==> src/rtl/mov_wide_unit_if.sv <==
// Handshake bundle for the move-wide unit: op request side (in_*) and result side (out_*).
// slave = the unit itself, master = whoever feeds ops and drains results.
interface mov_wide_unit_if #(
    parameter int DATA_W = 64,
    parameter int IMM_W  = 16,
    parameter int REG_W  = 5
);
    localparam int SHAMT_W = $clog2(DATA_W / IMM_W);

    logic                in_valid;
    logic                in_ready;
    logic [1:0]          in_op;
    logic [REG_W-1:0]    in_rd;
    logic [DATA_W-1:0]   in_rd_data;
    logic [IMM_W-1:0]    in_imm;
    logic [SHAMT_W-1:0]  in_shamt;

    logic                out_valid;
    logic                out_ready;
    logic [REG_W-1:0]    out_rd;
    logic [DATA_W-1:0]   out_data;
    logic                out_illegal;

    modport slave (
        input  in_valid, in_op, in_rd, in_rd_data, in_imm, in_shamt, out_ready,
        output in_ready, out_valid, out_rd, out_data, out_illegal
    );

    modport master (
        output in_valid, in_op, in_rd, in_rd_data, in_imm, in_shamt, out_ready,
        input  in_ready, out_valid, out_rd, out_data, out_illegal
    );
endinterface

==> src/rtl/mov_wide_unit.sv <==
// Two-stage MOVZ/MOVK/MOVN execution unit with in-flight result forwarding
// into MOVK bases so constant-building chains issue back to back.

// One IMM_W-wide slice of the result; each instance owns slice IDX.
module mov_wide_slice #(
    parameter int IMM_W   = 16,
    parameter int SHAMT_W = 2,
    parameter int IDX     = 0
) (
    input  logic [1:0]         op,
    input  logic [SHAMT_W-1:0] shamt,
    input  logic [IMM_W-1:0]   imm,
    input  logic [IMM_W-1:0]   base,
    output logic [IMM_W-1:0]   res
);
    localparam logic [SHAMT_W-1:0] SEL = SHAMT_W'(IDX);

    logic             hit;
    logic [IMM_W-1:0] zval;

    assign hit  = (shamt == SEL);
    assign zval = hit ? imm : '0;

    always_comb begin
        res = '0;
        case (op)
            2'b00:   res = hit ? imm : base;
            2'b01:   res = zval;
            2'b10:   res = ~zval;
            default: res = '0;
        endcase
    end
endmodule

module mov_wide_unit #(
    parameter int DATA_W = 64,
    parameter int IMM_W  = 16,
    parameter int REG_W  = 5
) (
    input  logic clk,
    input  logic reset_n,
    input  logic flush,
    mov_wide_unit_if.slave io
);
    localparam int NSLICE  = DATA_W / IMM_W;
    localparam int SHAMT_W = $clog2(NSLICE);
    localparam logic [REG_W-1:0] ZR = '1;

    typedef struct packed {
        logic [1:0]         op;
        logic [REG_W-1:0]   rd;
        logic [DATA_W-1:0]  base;
        logic [IMM_W-1:0]   imm;
        logic [SHAMT_W-1:0] shamt;
    } s1_t;

    typedef struct packed {
        logic              illegal;
        logic              fwd;
        logic [REG_W-1:0]  rd;
        logic [DATA_W-1:0] data;
    } s2_t;

    // vld_pipe[1] = S1 valid, vld_pipe[2] = S2 valid
    logic [2:1]        vld_pipe_q, vld_pipe_d;
    s1_t               s1_q, s1_d;
    s2_t               s2_q, s2_d;

    logic              s1_adv, s2_adv;
    logic              s1_fwd;
    logic [DATA_W-1:0] s1_res;
    logic [DATA_W-1:0] base_sel;

    assign s2_adv      = !vld_pipe_q[2] || io.out_ready;
    assign s1_adv      = !vld_pipe_q[1] || s2_adv;
    assign io.in_ready = s1_adv;

    assign s1_fwd = (s1_q.op != 2'b11) && (s1_q.rd != ZR);

    for (genvar g = 0; g < NSLICE; g++) begin : g_slice
        mov_wide_slice #(
            .IMM_W  (IMM_W),
            .SHAMT_W(SHAMT_W),
            .IDX    (g)
        ) u_slice (
            .op   (s1_q.op),
            .shamt(s1_q.shamt),
            .imm  (s1_q.imm),
            .base (s1_q.base[g*IMM_W +: IMM_W]),
            .res  (s1_res[g*IMM_W +: IMM_W])
        );
    end

    // The op in S1 is always younger than S2, so it wins when both match.
    always_comb begin
        base_sel = io.in_rd_data;
        if (io.in_rd == ZR)
            base_sel = '0;
        else if (vld_pipe_q[1] && s1_adv && s1_fwd && (s1_q.rd == io.in_rd))
            base_sel = s1_res;
        else if (vld_pipe_q[2] && s2_q.fwd && (s2_q.rd == io.in_rd))
            base_sel = s2_q.data;
    end

    always_comb begin
        vld_pipe_d = vld_pipe_q;
        s1_d       = s1_q;
        s2_d       = s2_q;

        if (s1_adv) begin
            vld_pipe_d[1] = io.in_valid;
            if (io.in_valid) begin
                s1_d.op    = io.in_op;
                s1_d.rd    = io.in_rd;
                s1_d.base  = base_sel;
                s1_d.imm   = io.in_imm;
                s1_d.shamt = io.in_shamt;
            end
        end

        if (s2_adv) begin
            vld_pipe_d[2] = vld_pipe_q[1];
            if (vld_pipe_q[1]) begin
                s2_d.illegal = (s1_q.op == 2'b11);
                s2_d.fwd     = s1_fwd;
                s2_d.rd      = s1_q.rd;
                s2_d.data    = s1_res;
            end
        end

        if (flush)
            vld_pipe_d = '0;
    end

    always_ff @(posedge clk or negedge reset_n) begin
        if (!reset_n) begin
            vld_pipe_q <= '0;
            s1_q       <= '0;
            s2_q       <= '0;
        end else begin
            vld_pipe_q <= vld_pipe_d;
            s1_q       <= s1_d;
            s2_q       <= s2_d;
        end
    end

    assign io.out_valid   = vld_pipe_q[2];
    assign io.out_rd      = s2_q.rd;
    assign io.out_data    = s2_q.data;
    assign io.out_illegal = s2_q.illegal;
endmodule

==> src/flat_wrapper.sv <==
// flat-port wrapper written by rule: the top's interface ports become plain ports
module mov_wide_unit_flat 
#(
    parameter int DATA_W = 64,
    parameter int IMM_W  = 16,
    parameter int REG_W  = 5
)
  (clk, reset_n, flush, io_in_valid, io_in_op, io_in_rd, io_in_rd_data, io_in_imm, io_in_shamt, io_out_ready, io_in_ready, io_out_valid, io_out_rd, io_out_data, io_out_illegal);
  mov_wide_unit_if #(.DATA_W(DATA_W), .IMM_W(IMM_W), .REG_W(REG_W)) io_i ();
  input  logic clk;
  input  logic reset_n;
  input  logic flush;
  input wire logic [$bits(io_i.in_valid)-1:0] io_in_valid;
  input wire logic [$bits(io_i.in_op)-1:0] io_in_op;
  input wire logic [$bits(io_i.in_rd)-1:0] io_in_rd;
  input wire logic [$bits(io_i.in_rd_data)-1:0] io_in_rd_data;
  input wire logic [$bits(io_i.in_imm)-1:0] io_in_imm;
  input wire logic [$bits(io_i.in_shamt)-1:0] io_in_shamt;
  input wire logic [$bits(io_i.out_ready)-1:0] io_out_ready;
  output wire logic [$bits(io_i.in_ready)-1:0] io_in_ready;
  output wire logic [$bits(io_i.out_valid)-1:0] io_out_valid;
  output wire logic [$bits(io_i.out_rd)-1:0] io_out_rd;
  output wire logic [$bits(io_i.out_data)-1:0] io_out_data;
  output wire logic [$bits(io_i.out_illegal)-1:0] io_out_illegal;
  assign io_i.in_valid = io_in_valid;
  assign io_i.in_op = io_in_op;
  assign io_i.in_rd = io_in_rd;
  assign io_i.in_rd_data = io_in_rd_data;
  assign io_i.in_imm = io_in_imm;
  assign io_i.in_shamt = io_in_shamt;
  assign io_i.out_ready = io_out_ready;
  assign io_in_ready = io_i.in_ready;
  assign io_out_valid = io_i.out_valid;
  assign io_out_rd = io_i.out_rd;
  assign io_out_data = io_i.out_data;
  assign io_out_illegal = io_i.out_illegal;
  mov_wide_unit #(.DATA_W(DATA_W), .IMM_W(IMM_W), .REG_W(REG_W)) u_core (.clk(clk), .reset_n(reset_n), .flush(flush), .io(io_i));
endmodule
==> config.mk <==
export PLATFORM = ihp-sg13g2
export DESIGN_NAME = mov_wide_unit_flat
export DESIGN_NICKNAME = d
export VERILOG_FILES = /design/src/rtl/mov_wide_unit_if.sv /design/src/rtl/mov_wide_unit.sv /design/src/flat_wrapper.sv
export SDC_FILE = /design/constraint.sdc
export NUM_CORES = 1
export LEC_CHECK = 0
export BUFFER_PORTS_ARGS = -buffer_cell sg13g2_buf_2
export CAP_MARGIN = 40
export CORE_UTILIZATION = 45
export CTS_CLUSTER_DIAMETER = 120
export DETAILED_ROUTE_END_ITERATION = 12
export MAX_ROUTING_LAYER = Metal4
export PLACE_DENSITY = 0.64
export SETUP_SLACK_MARGIN = 0.2
export SLEW_MARGIN = 20
export SYNTH_ARGS = -nofsm -noshare
export SYNTH_HDL_FRONTEND = slang
export SYNTH_SLANG_ARGS = --single-unit
==> constraint.sdc <==
create_clock -name clk -period 3.55 [get_ports clk]
set_input_delay 0.71 -clock clk [delete_from_list [all_inputs] [get_ports clk]]
set_output_delay 0.71 -clock clk [all_outputs]
set_load 0.005 [all_outputs]
== Word-level counts from Yosys, hierarchy flattened ==
Cells that the tools add are included.

* Equality and inequality tests: 11
* Mux-type cells: 18
* Bitwise operators: 4
* Reduce and logical (&&, ||, !) cells: 16

{| class="wikitable"
|+ Operator list
! operator !! count
|-
| 2-to-1 mux 64 bit || 3
|-
| case mux 16 bit (3 select lines) || 4
|-
| 2-to-1 mux 16 bit || 8
|-
| inverter 16 bit || 4
|-
| == test 5 bit || 2
|-
| == test 2 bit, second input constant || 4
|-
| logical AND 1 bit || 6
|-
| == test 5 bit, second input constant || 1
|-
| != test 5 bit, second input constant || 1
|-
| == test 2 x 1 -> 1 bit, second input constant || 2
|-
| logical NOT 2 bit || 2
|-
| AND reduction 2 bit || 2
|-
| nonzero test 2 bit || 2
|-
| logical NOT 1 bit || 2
|-
| logical OR 1 bit || 2
|-
| 2-to-1 mux 1 bit || 2
|-
| 2-to-1 mux 2 bit || 1
|-
| != test 2 bit, second input constant || 1
|}

* Output and inout port bits: 72
* Input bits: 94
* Logic and storage cells: 60
* Bits in registers: 162

== Logic depth before layout (Yosys ltp) ==
Gate-level depths: netlist (run 1).

* Word-level depth: 8
* Gate-level depth with buffers: 9
* Mapped depth without buffers: 5

== Cells and area by module ==
Synthesis (run 1) repeated with hierarchy kept, for this count alone.

* Cell total of the unflattened synthesis: 1025
* Area, all modules: 18174.8 µm²

{| class="wikitable"
|+ Modules (own cells, without submodules)
! module !! times used !! area each (µm²) !! seq. area each (µm²) !! cells each
|-
| mov_wide_unit || 1 || 14644.0 || 7936.2 || 725
|-
| mov_wide_slice (u_core.g_slice[1].u_slice ...) || 2 || 881.2 || 0.0 || 75
|-
| mov_wide_slice (u_core.g_slice[0].u_slice) || 1 || 929.0 || 0.0 || 75
|-
| mov_wide_slice (u_core.g_slice[3].u_slice) || 1 || 839.5 || 0.0 || 75
|}

== Least setup slack after synthesis (run 1) ==
Ideal clock, no wire load.

* Path type: input to register
* Start point: input io_in_rd[4]
* End point: register u_core.s1_q[24] (netlist bit)
* Cell stages on the path: 7
* Arrival: 1.500 ns
* Library setup time: 0.127 ns
* Data required time: 3.423 ns
* Slack: 1.923 ns
* Buffers on the path: 2
* Cell sequence: xor2_1 > nor4_2 > buf_8 > buf_8 > and3_1 > nor3_2 > o21ai_1

* Word-level cells in the longest chain between the ends: 5
* Elaborated cells between the ends (all ways): 8
* Classes of those cells: 3 x eq/ne; 3 x mux; 2 x reduce/logical

{| class="wikitable"
|+ Ends and longest elaborated chain
! what !! line !! source
|-
| start, declared || flat_wrapper.sv:15 || <nowiki>input wire logic [$bits(io_i.in_rd)-1:0] io_in_rd;</nowiki>
|-
| == test 5 bit || mov_wide_unit.sv:101 || <nowiki>else if (vld_pipe_q[2] && s2_q.fwd && (s2_q.rd == io.in_rd))</nowiki>
|-
| logical AND 1 bit || mov_wide_unit.sv:101 ||
|-
| 2-to-1 mux 64 bit || mov_wide_unit.sv:101 ||
|-
| 2-to-1 mux 64 bit || mov_wide_unit.sv:99 || <nowiki>else if (vld_pipe_q[1] && s1_adv && s1_fwd && (s1_q.rd == io.in_rd))</nowiki>
|-
| 2-to-1 mux 64 bit * || mov_wide_unit.sv:97 || <nowiki>if (io.in_rd == ZR)</nowiki>
|-
| end signal, assigned || mov_wide_unit.sv:138 || <nowiki>s1_q <= '0;</nowiki>
|-
| end signal, assigned || mov_wide_unit.sv:142 || <nowiki>s1_q <= s1_d;</nowiki>
|-
| end, declared || mov_wide_unit.sv:66 || <nowiki>s1_t s1_q, s1_d;</nowiki>
|}

Every way passes the cells marked *; elsewhere a longest branch is shown, timed or not.
A chain may end at the register's enable or synchronous reset.

== Worst setup path in the final report (run 1) ==
* Start point: input io_out_ready
* End point: register u_core.s1_q[40] (netlist bit)

* Word-level cells in the longest chain between the ends: 7
* Elaborated cells between the ends (all ways): 8
* Classes of those cells: 2 x mux; 6 x reduce/logical

{| class="wikitable"
|+ Ends and longest elaborated chain
! what !! line !! source
|-
| start, declared || flat_wrapper.sv:19 || <nowiki>input wire logic [$bits(io_i.out_ready)-1:0] io_out_ready;</nowiki>
|-
| logical OR 1 bit * || mov_wide_unit.sv:74 || <nowiki>assign s2_adv = !vld_pipe_q[2] || io.out_ready;</nowiki>
|-
| logical OR 1 bit * || mov_wide_unit.sv:75 || <nowiki>assign s1_adv = !vld_pipe_q[1] || s2_adv;</nowiki>
|-
| logical AND 1 bit (3 in series) || mov_wide_unit.sv:99 ||
|-
| 2-to-1 mux 64 bit || mov_wide_unit.sv:99 ||
|-
| 2-to-1 mux 64 bit || mov_wide_unit.sv:97 ||
|}

Marked as above.

==> results.txt, run 1 <==
Proportion of synthesized area in mux cells: 9.13%
Critical path startpoint: io_out_ready
Leakage: 1360 nW
Worst-path clk slew: 30 ps
Resized cells post-CTS: 0
Synthesized instance count: 1212
Slew Limit Fails: 0
Routability cong.: 0.675
Pwr Total: 5.96 mW
Routed Antenna Nets: 0
Crit start category: input port
Hold Buf Count CTS: 0
Max Clk Rate: 457 MHz
Failing checks: max-fanout violations
ANT cells: 0
Final hold viol count: 0
Slew HR: 71.3%
DRC Markers: 0
Hold crit path type: reg -> reg
Worst Path Required: 3810 ps
Share of the synthesized area in the top cell type: 42.0%
Max stage delay on crit path: 640 ps
Power density over cell area: 282 nW/µm²
GRT Overall Usage: 13.7%
FF-to-FF End: u_core.s1_q[40]
Slowest cell on crit path: nand4_1
Final count of negative-setup-slack endpoints: 0
Max-cap viol count: 0
Avg Inst Size Synth: 15.6 µm²
Initial detailed-routing violation count: 549
Sequential area share after synthesis: 42.0%
Class of the most critical setup path: in -> reg
Ports: 166
Fin nets: 1518
Clock buffer depth: 3
Synth warn: 1
Via count: 8997
Row count: 53
Post-synthesis simple-gate area fraction: 18.5%
Clock sinks: 162
Antenna violations before repair: 0
R2R cell count: 7
Die Wd: 240 µm
XOR/XNOR Fraction of Synth Area: 0.769%
Num CTS Buffers: 49
First-pass DRT Iterations: 5
Area Overhead vs Synth: 12.1%
Total Wirelength: 43.7 mm
Worst Setup EP: u_core.s1_q[40]
Height of the die: 240 µm
GRT overflow: 0
Crit-path cells: buf_2, nand2b_1, and2_1, nand4_1, buf_1, buf_1, o21ai_1, o21ai_1
Total Neg Setup Slack: 0 ps
Top cells by area, synth: dfrbpq_1 42%, o21ai_1 9.3%, mux2_1 9.1%
Port Buffers: 165
Max-fanout violation count: 1
Clk Latency, worst-skew pair: 390 ps
Mapped Nets: 1306
Final period util: 61.6%
Tapcells: 0
Top cell type by total area after synthesis: dfrbpq_1
Die area: 57500 µm²
FF+latch count, synth: 162
Arrival time of the worst setup path: 2450 ps
Setup crit end kind: flip-flop
RSZ-0062 raised after global routing: no
H-tree level count: 5
First-pass GRT wire length: 66.0 mm
Cell Area, Synth: 18900 µm²
VDD IR-drop max: 7520 µV
Share of layout cells above drive strength 1: 18.0%
Final HPWL DP: 35.1 mm
CTS Root Cell: buf_8
Area of the core: 41000 µm²
Outcome: finished with violations
Commonest non-fill, non-tap cells in the layout: 193 x o21ai_1, 172 x buf_2, 166 x buf_1
Worst-Margin Slew: 720 ps
Worst r2r src: u_core.vld_pipe_q[2]
Critical Path Fanout Max: 8
Period minus WS final: 2190 ps
Largest family of logic cells by synthesized area: simple AND/OR/NAND/NOR gates
Vias per cell: 6.32
Worst Skew: 20.2 ps
Yosys cell types: 27
Setup bufs post-CTS: 0
Pin count of the biggest net entering global routing: 17
Number of global-route vias before repair: 9278
Compound-Gate Fraction of Synth Area: 16.2%
Wire length per cell: 30.7 µm
Worst reg-to-reg setup slack: 1570 ps
Initial core utilization: 46.1%
HP Start: u_core.s1_q[24]
Commonest non-fill, non-tap cell in the layout: o21ai_1
CTS tree: built
==> state kept, by name, indices dropped and copies added (netlist names) <==
signal and cells:
u_core.io.out_data 64, u_core.io.out_illegal 1, u_core.s2_q 1, u_core.io.out_rd 5, u_core.vld_pipe_q 2, u_core.s1_q 89
==> worst max-delay path, delay by kind of cell <==
| family | cells | cell delay [ps] |
|---|---|---|
| AO/OA/AOI/OAI | 2 | 220 |
| buffers and inverters | 3 | 570 |
| AND/OR/NAND/NOR | 3 | 970 |
==> area by class of cell <==
class / instances / area [µm²]
Timing Repair Buffer: 341 / 2830
Fill cell: 2403 / 19800
Multi-Input combinational cell: 787 / 8430
Clock buffer: 49 / 1500
Inverter: 83 / 452
Clock inverter: 2 / 10.9
Sequential cell: 162 / 7940
==> per-layer routing <==
| layer | global-route usage [%] | wire, µm |
|---|---|---|
| Metal5 | - | 0 |
| Metal4 | 0.129 | 1280 |
| Metal3 | 16.2 | 20300 |
| Metal2 | 24.1 | 22100 |
==> metrics by stage <==
stage / instances / hold slack [ps] / area (µm²) / util [%] / worst slack, ps
floorplan: 1212 / 261 / 18900 / - / 1920
global placement: 1373 / 274 / 19600 / 48.0 / 1040
detailed placement: 1373 / 277 / 19600 / 48.0 / 1010
CTS: 1424 / 284 / 21200 / 51.7 / 1410
global route: 1424 / 295 / 21200 / 51.7 / 1290
finish: 1424 / 281 / 21200 / 51.7 / 1360
==> Yosys cell counts, drive strengths merged <==
master  instances
and4            3
buf           180
nor2b          18
o21ai         193
nand2         115
a22oi          65
nand3          17
nor3           65
nand3b          2
or2            65
and3           65
xnor2           2
dfrbpq        162
inv            83
nand2b          3
mux2           95
nand4           1
nor4            2
and2            1
a21oi          67
xor2            8
==> how the worst min path moves through the flow <==
stage / end / cells after the start
CTS: u_core.s1_q[29] / 2
detailed placement: u_core.s1_q[24] / 2
global placement: u_core.s1_q[28] / 2
global route: u_core.s1_q[24] / 2
finish: u_core.s1_q[24] / 2
floorplan: u_core.s1_q[18] / 2
==> cell families (layout without fill, tap and decap cells) <==
logic type	after synthesis	after routing
AOI/OAI and AO/OA	325	325
xor gates and xnor gates	10	10
buffers and inverters	263	475
DFF	162	162
muxes	95	95
and+or+nand+nor	357	357
==> where the power goes <==
part | switching, mW | internal, mW
clock | 0.617 | 1.34
combinational | 0.505 | 0.449
sequential | 0.180 | 2.87
Power figures use the tool's default switching activity.
==> run 2: changes to the inputs <==
Clock period 3.55 ns to 2.2 ns, I/O delays scaled along.
==> results.txt, run 2 (synthesized netlist as in run 1, its figures left out) <==
Worst Skew: 8.07 ps
Outcome: finished with violations
Hold crit path type: in -> reg
Number of global-route vias before repair: 9465
Period minus WS final: 1630 ps
Dpl cells: 1388
First-pass GRT wire length: 67.8 mm
Multi-input gate area in the final layout: 8430 µm²
Resized cells post-CTS: 0
Worst reg-to-reg setup slack: 570 ps
Initial core utilization: 46.1%
Die area: 57500 µm²
Total Wirelength: 45.1 mm
Post-Layout Cell Count: 1439
Crit start category: flip-flop
GRT Overall Usage: 14.2%
Tapcells: 0
Commonest non-fill, non-tap cells in the layout: 193 x o21ai_1, 183 x buf_2, 167 x buf_1
Max Clk Rate: 615 MHz
Final hold viol count: 0
DRC Markers: 0
Antenna violations before repair: 0
CTS tree: built
RSZ-0062 raised after global routing: no
Worst-Margin Slew: 319 ps
Height of the die: 240 µm
Wire length per cell: 31.3 µm
Total Neg Setup Slack: 0 ps
Ports: 166
Critical Path Fanout Max: 8
Clock sinks: 162
Initial detailed-routing violation count: 732
Num CTS Buffers: 49
Reg area: 7940 µm²
Routed Antenna Nets: 0
Post-route cell area: 21300 µm²
Pin count of the biggest net entering global routing: 17
GRT overflow: 0
Final count of negative-setup-slack endpoints: 0
Setup crit end kind: flip-flop
Routability cong.: 0.667
Final period util: 74.0%
Fin util: 52.0%
Class of the most critical setup path: reg -> reg
Setup bufs post-CTS: 0
Placed cell areas: 19800 µm²
Max reg flops: 89
Final setup margin: 573 ps
Hold Buf Count CTS: 0
H-tree level count: 5
Fin nets: 1533
Worst-path clk slew: 30 ps
Max stage delay on crit path: 310 ps
CTS Root Cell: buf_8
ANT cells: 0
Leakage: 1350 nW
Commonest non-fill, non-tap cell in the layout: o21ai_1
Slowest cell on crit path: dfrbpq_1
Pre-CTS setup slack: 269 ps
Share of layout cells above drive strength 1: 18.8%
Port Buffers: 165
Vias per cell: 6.47
Row count: 53
Filler cells: 2402
Arrival time of the worst setup path: 1870 ps
Max-cap viol count: 0
Max-fanout violation count: 1
Worst Path Required: 2440 ps
Failing checks: max-fanout violations
Via count: 9305
VDD IR-drop max: 11500 µV
Slew HR: 87.3%
Power density over cell area: 453 nW/µm²
Area Overhead vs Synth: 12.9%
Clk Latency, worst-skew pair: 380 ps
First-pass DRT Iterations: 5
Slew Limit Fails: 0
Die Wd: 240 µm
Final HPWL DP: 36.0 mm
Largest Register: u_core.s1_q
Clock buffer depth: 3
Area of the core: 41000 µm²
Crit-path cells: buf_2, buf_1, buf_1, buf_1, a22oi_1, o21ai_1, o21ai_1, o21ai_1
## run 2: path summary, 6_finish.rpt
kind | from | endpoint | cells after the start
min in group asynchronous | reset_n | u_core.io.out_data[10] | 1
hold reg to reg | u_core.s1_q[80] | u_core.s1_q[80] | 2
setup reg to reg | u_core.s1_q[88] | u_core.s1_q[20] | 8
setup / recovery | u_core.s1_q[88] | u_core.s1_q[20] | 8
hold / removal | flush | u_core.vld_pipe_q[1] | 2
max in group asynchronous | reset_n | u_core.s1_q[57] | 4
## run 2: metal layers
metal	vias up	routed length (µm)	track usage, %
Metal4	0	1720	0.197
Metal1	4698	-	-
Metal5	-	0	-
Metal3	294	21000	17.1
Metal2	4313	22400	24.5
## run 2: where the power goes
part	total [mW]	internal (mW)	switching, mW
logic	1.55	0.731	0.822
clock network	3.17	2.16	1.01
registers	4.93	4.64	0.296
## run 2: area by class of cell
cell class | instances | share of cell area (%)
Multi-Input combinational cell | 787 | 39.6
Sequential cell | 162 | 37.2
Timing Repair Buffer | 356 | 14.0
Clock buffer | 49 | 7.06
Inverter | 83 | 2.12
Clock inverter | 2 | 0.0511
## run 2: critical path, delay by kind of cell, from the launching register on
family	cells	cell delay [ps]
AO/OA/AOI/OAI	4	520
buffers and inverters	4	660
flip-flops	1	310
## run 2: through the flow
| stage | hold slack [ps] | power, mW |
|---|---|---|
| floorplan | 261 | 5.95 |
| global placement | 276 | 6.49 |
| detailed placement | 279 | 6.52 |
| CTS | 147 | 9.69 |
| global route | 141 | 10.0 |
| finish | 181 | 9.66 |
==> run 3: changes to the inputs <==
Clock period 2.2 ns to 1.61 ns, I/O delays scaled along.
==> results.txt, run 3 (synthesized netlist as in run 1, its figures left out) <==
Placed cell areas: 20500 µm²
Share of layout cells above drive strength 1: 23.6%
Final period util: 85.4%
Slowest cell on crit path: dfrbpq_1
Crit start category: flip-flop
FF-to-FF End: u_core.s1_q[63]
Slew HR: 90.2%
Clock buffer depth: 3
Period minus WS final: 1380 ps
Num CTS Buffers: 49
Max Clk Rate: 727 MHz
Area Overhead vs Synth: 17.6%
Power density over cell area: 600 nW/µm²
Die area: 57500 µm²
Final HPWL DP: 36.0 mm
Routed Antenna Nets: 0
Fin nets: 1570
H-tree level count: 5
Worst reg-to-reg setup slack: 230 ps
Worst Skew: 9.47 ps
Row count: 53
Multi-input gate area in the final layout: 8550 µm²
CTS Root Cell: buf_8
Hold crit path type: in -> reg
Max reg flops: 89
Slew Limit Fails: 0
Worst r2r src: u_core.io.out_rd[2]
CP delay by family, top: buffers and inverters
ANT cells: 0
Worst-Margin Slew: 246 ps
DRC Markers: 0
Total Neg Setup Slack: 0 ps
Die Wd: 240 µm
Arrival time of the worst setup path: 1630 ps
Class of the most critical setup path: reg -> reg
Tapcells: 0
First-pass GRT wire length: 68.1 mm
Via count: 9335
Crit-path cells: xor2_1, nor4_2, buf_8, buf_2, buf_2, a21oi_1, nor3_1, o21ai_1
Hold Path Depth: 2
Worst Hold End: u_core.vld_pipe_q[1]
GRT Overall Usage: 14.2%
VDD IR-drop max: 29400 µV
Area of the core: 41000 µm²
Max-cap viol count: 0
Max-fanout violation count: 1
Outcome: finished with violations
Post-route cell area: 22200 µm²
Worst-path clk slew: 30 ps
Worst Path Required: 1860 ps
RSZ-0062 raised after global routing: yes
Cell mode on critical path: buf_2
Pwr Total: 13.3 mW
Number of global-route vias before repair: 9595
Ports: 166
Height of the die: 240 µm
Pin count of the biggest net entering global routing: 17
Post-Layout Cell Count: 1476
Dpl cells: 1417
GRT overflow: 0
Clock sinks: 162
First-pass DRT Iterations: 4
Leakage: 1330 nW
Clk Latency, worst-skew pair: 380 ps
Critical Path Fanout Max: 8
Worst Path Buf+Inv: 3
Final count of negative-setup-slack endpoints: 0
Setup crit end kind: flip-flop
HP Start: flush
Initial detailed-routing violation count: 518
Wire length per cell: 30.8 µm
Largest Register: u_core.s1_q
Commonest non-fill, non-tap cell in the layout: buf_2
Antenna violations before repair: 0
Filler cells: 2311
Final hold viol count: 0
Initial core utilization: 46.1%
CTS tree: built
Routability cong.: 0.703
Port Buffers: 165
R2R cell count: 8
Failing checks: max-fanout violations
Commonest non-fill, non-tap cells in the layout: 212 x buf_2, 193 x o21ai_1, 160 x dfrbpq_1
Reg area: 7940 µm²
Total Wirelength: 45.4 mm
Max stage delay on crit path: 200 ps
Vias per cell: 6.32
run 3: worst register-to-register path, delay by kind of cell, from the launching register on:
kind	cells	stage delay, ps
buf+inv	3	380
simple gates	2	360
flops	1	200
compound gates	2	190
xor+xnor	1	120
run 3: routing by layer:
layer	wire, µm	vias up	GRT usage [%]
Metal4	1360	0	0.0228
Metal1	-	4768	-
Metal3	20900	245	17.1
Metal5	0	-	-
Metal2	23100	4322	24.7
run 3: final cells by class:
| class | instances | area share (%) |
|---|---|---|
| Clock buffer | 49 | 6.78 |
| Clock inverter | 2 | 0.0490 |
| Inverter | 83 | 2.04 |
| Multi-Input combinational cell | 787 | 38.5 |
| Sequential cell | 162 | 35.8 |
| Timing Repair Buffer | 393 | 16.8 |
run 3: stage by stage:
| step | utilization [%] | setup WS [ps] | hold WS, ps |
|---|---|---|---|
| after floorplan | - | 371 | 261 |
| after global placement | 50.0 | 40.7 | 276 |
| after detailed placement | 50.0 | 37.6 | 277 |
| after CTS | 53.7 | 219 | 45.0 |
| after global routing | 54.2 | 141 | 37.6 |
| final | 54.2 | 235 | 70.0 |
run 3: timing repair:
item,4_1_cts,5_1_grt
resized for setup,0,31
setup buffers,0,8
endpoints found under the setup margin,0,46
hold buffers,0,0
run 3: worst max-delay path by stage:
stage / from / to / slack [ps] / depth (start not counted)
after floorplan: io_in_rd[4] / u_core.s1_q[24] / 370 / 7
after global placement: io_in_rd[0] / u_core.s1_q[51] / 40 / 9
after detailed placement: io_in_rd[0] / u_core.s1_q[51] / 40 / 9
after CTS: u_core.s1_q[88] / u_core.s1_q[63] / 220 / 8
after global routing: u_core.io.out_rd[2] / u_core.s1_q[63] / 140 / 8
final: u_core.io.out_rd[2] / u_core.s1_q[63] / 230 / 8
run 3: power breakdown:
group	internal, mW	switching (mW)	total (mW)
logic	1.11	1.15	2.26
clock network	2.95	1.38	4.33
registers	6.34	0.403	6.74
total	10.4	2.93	13.3
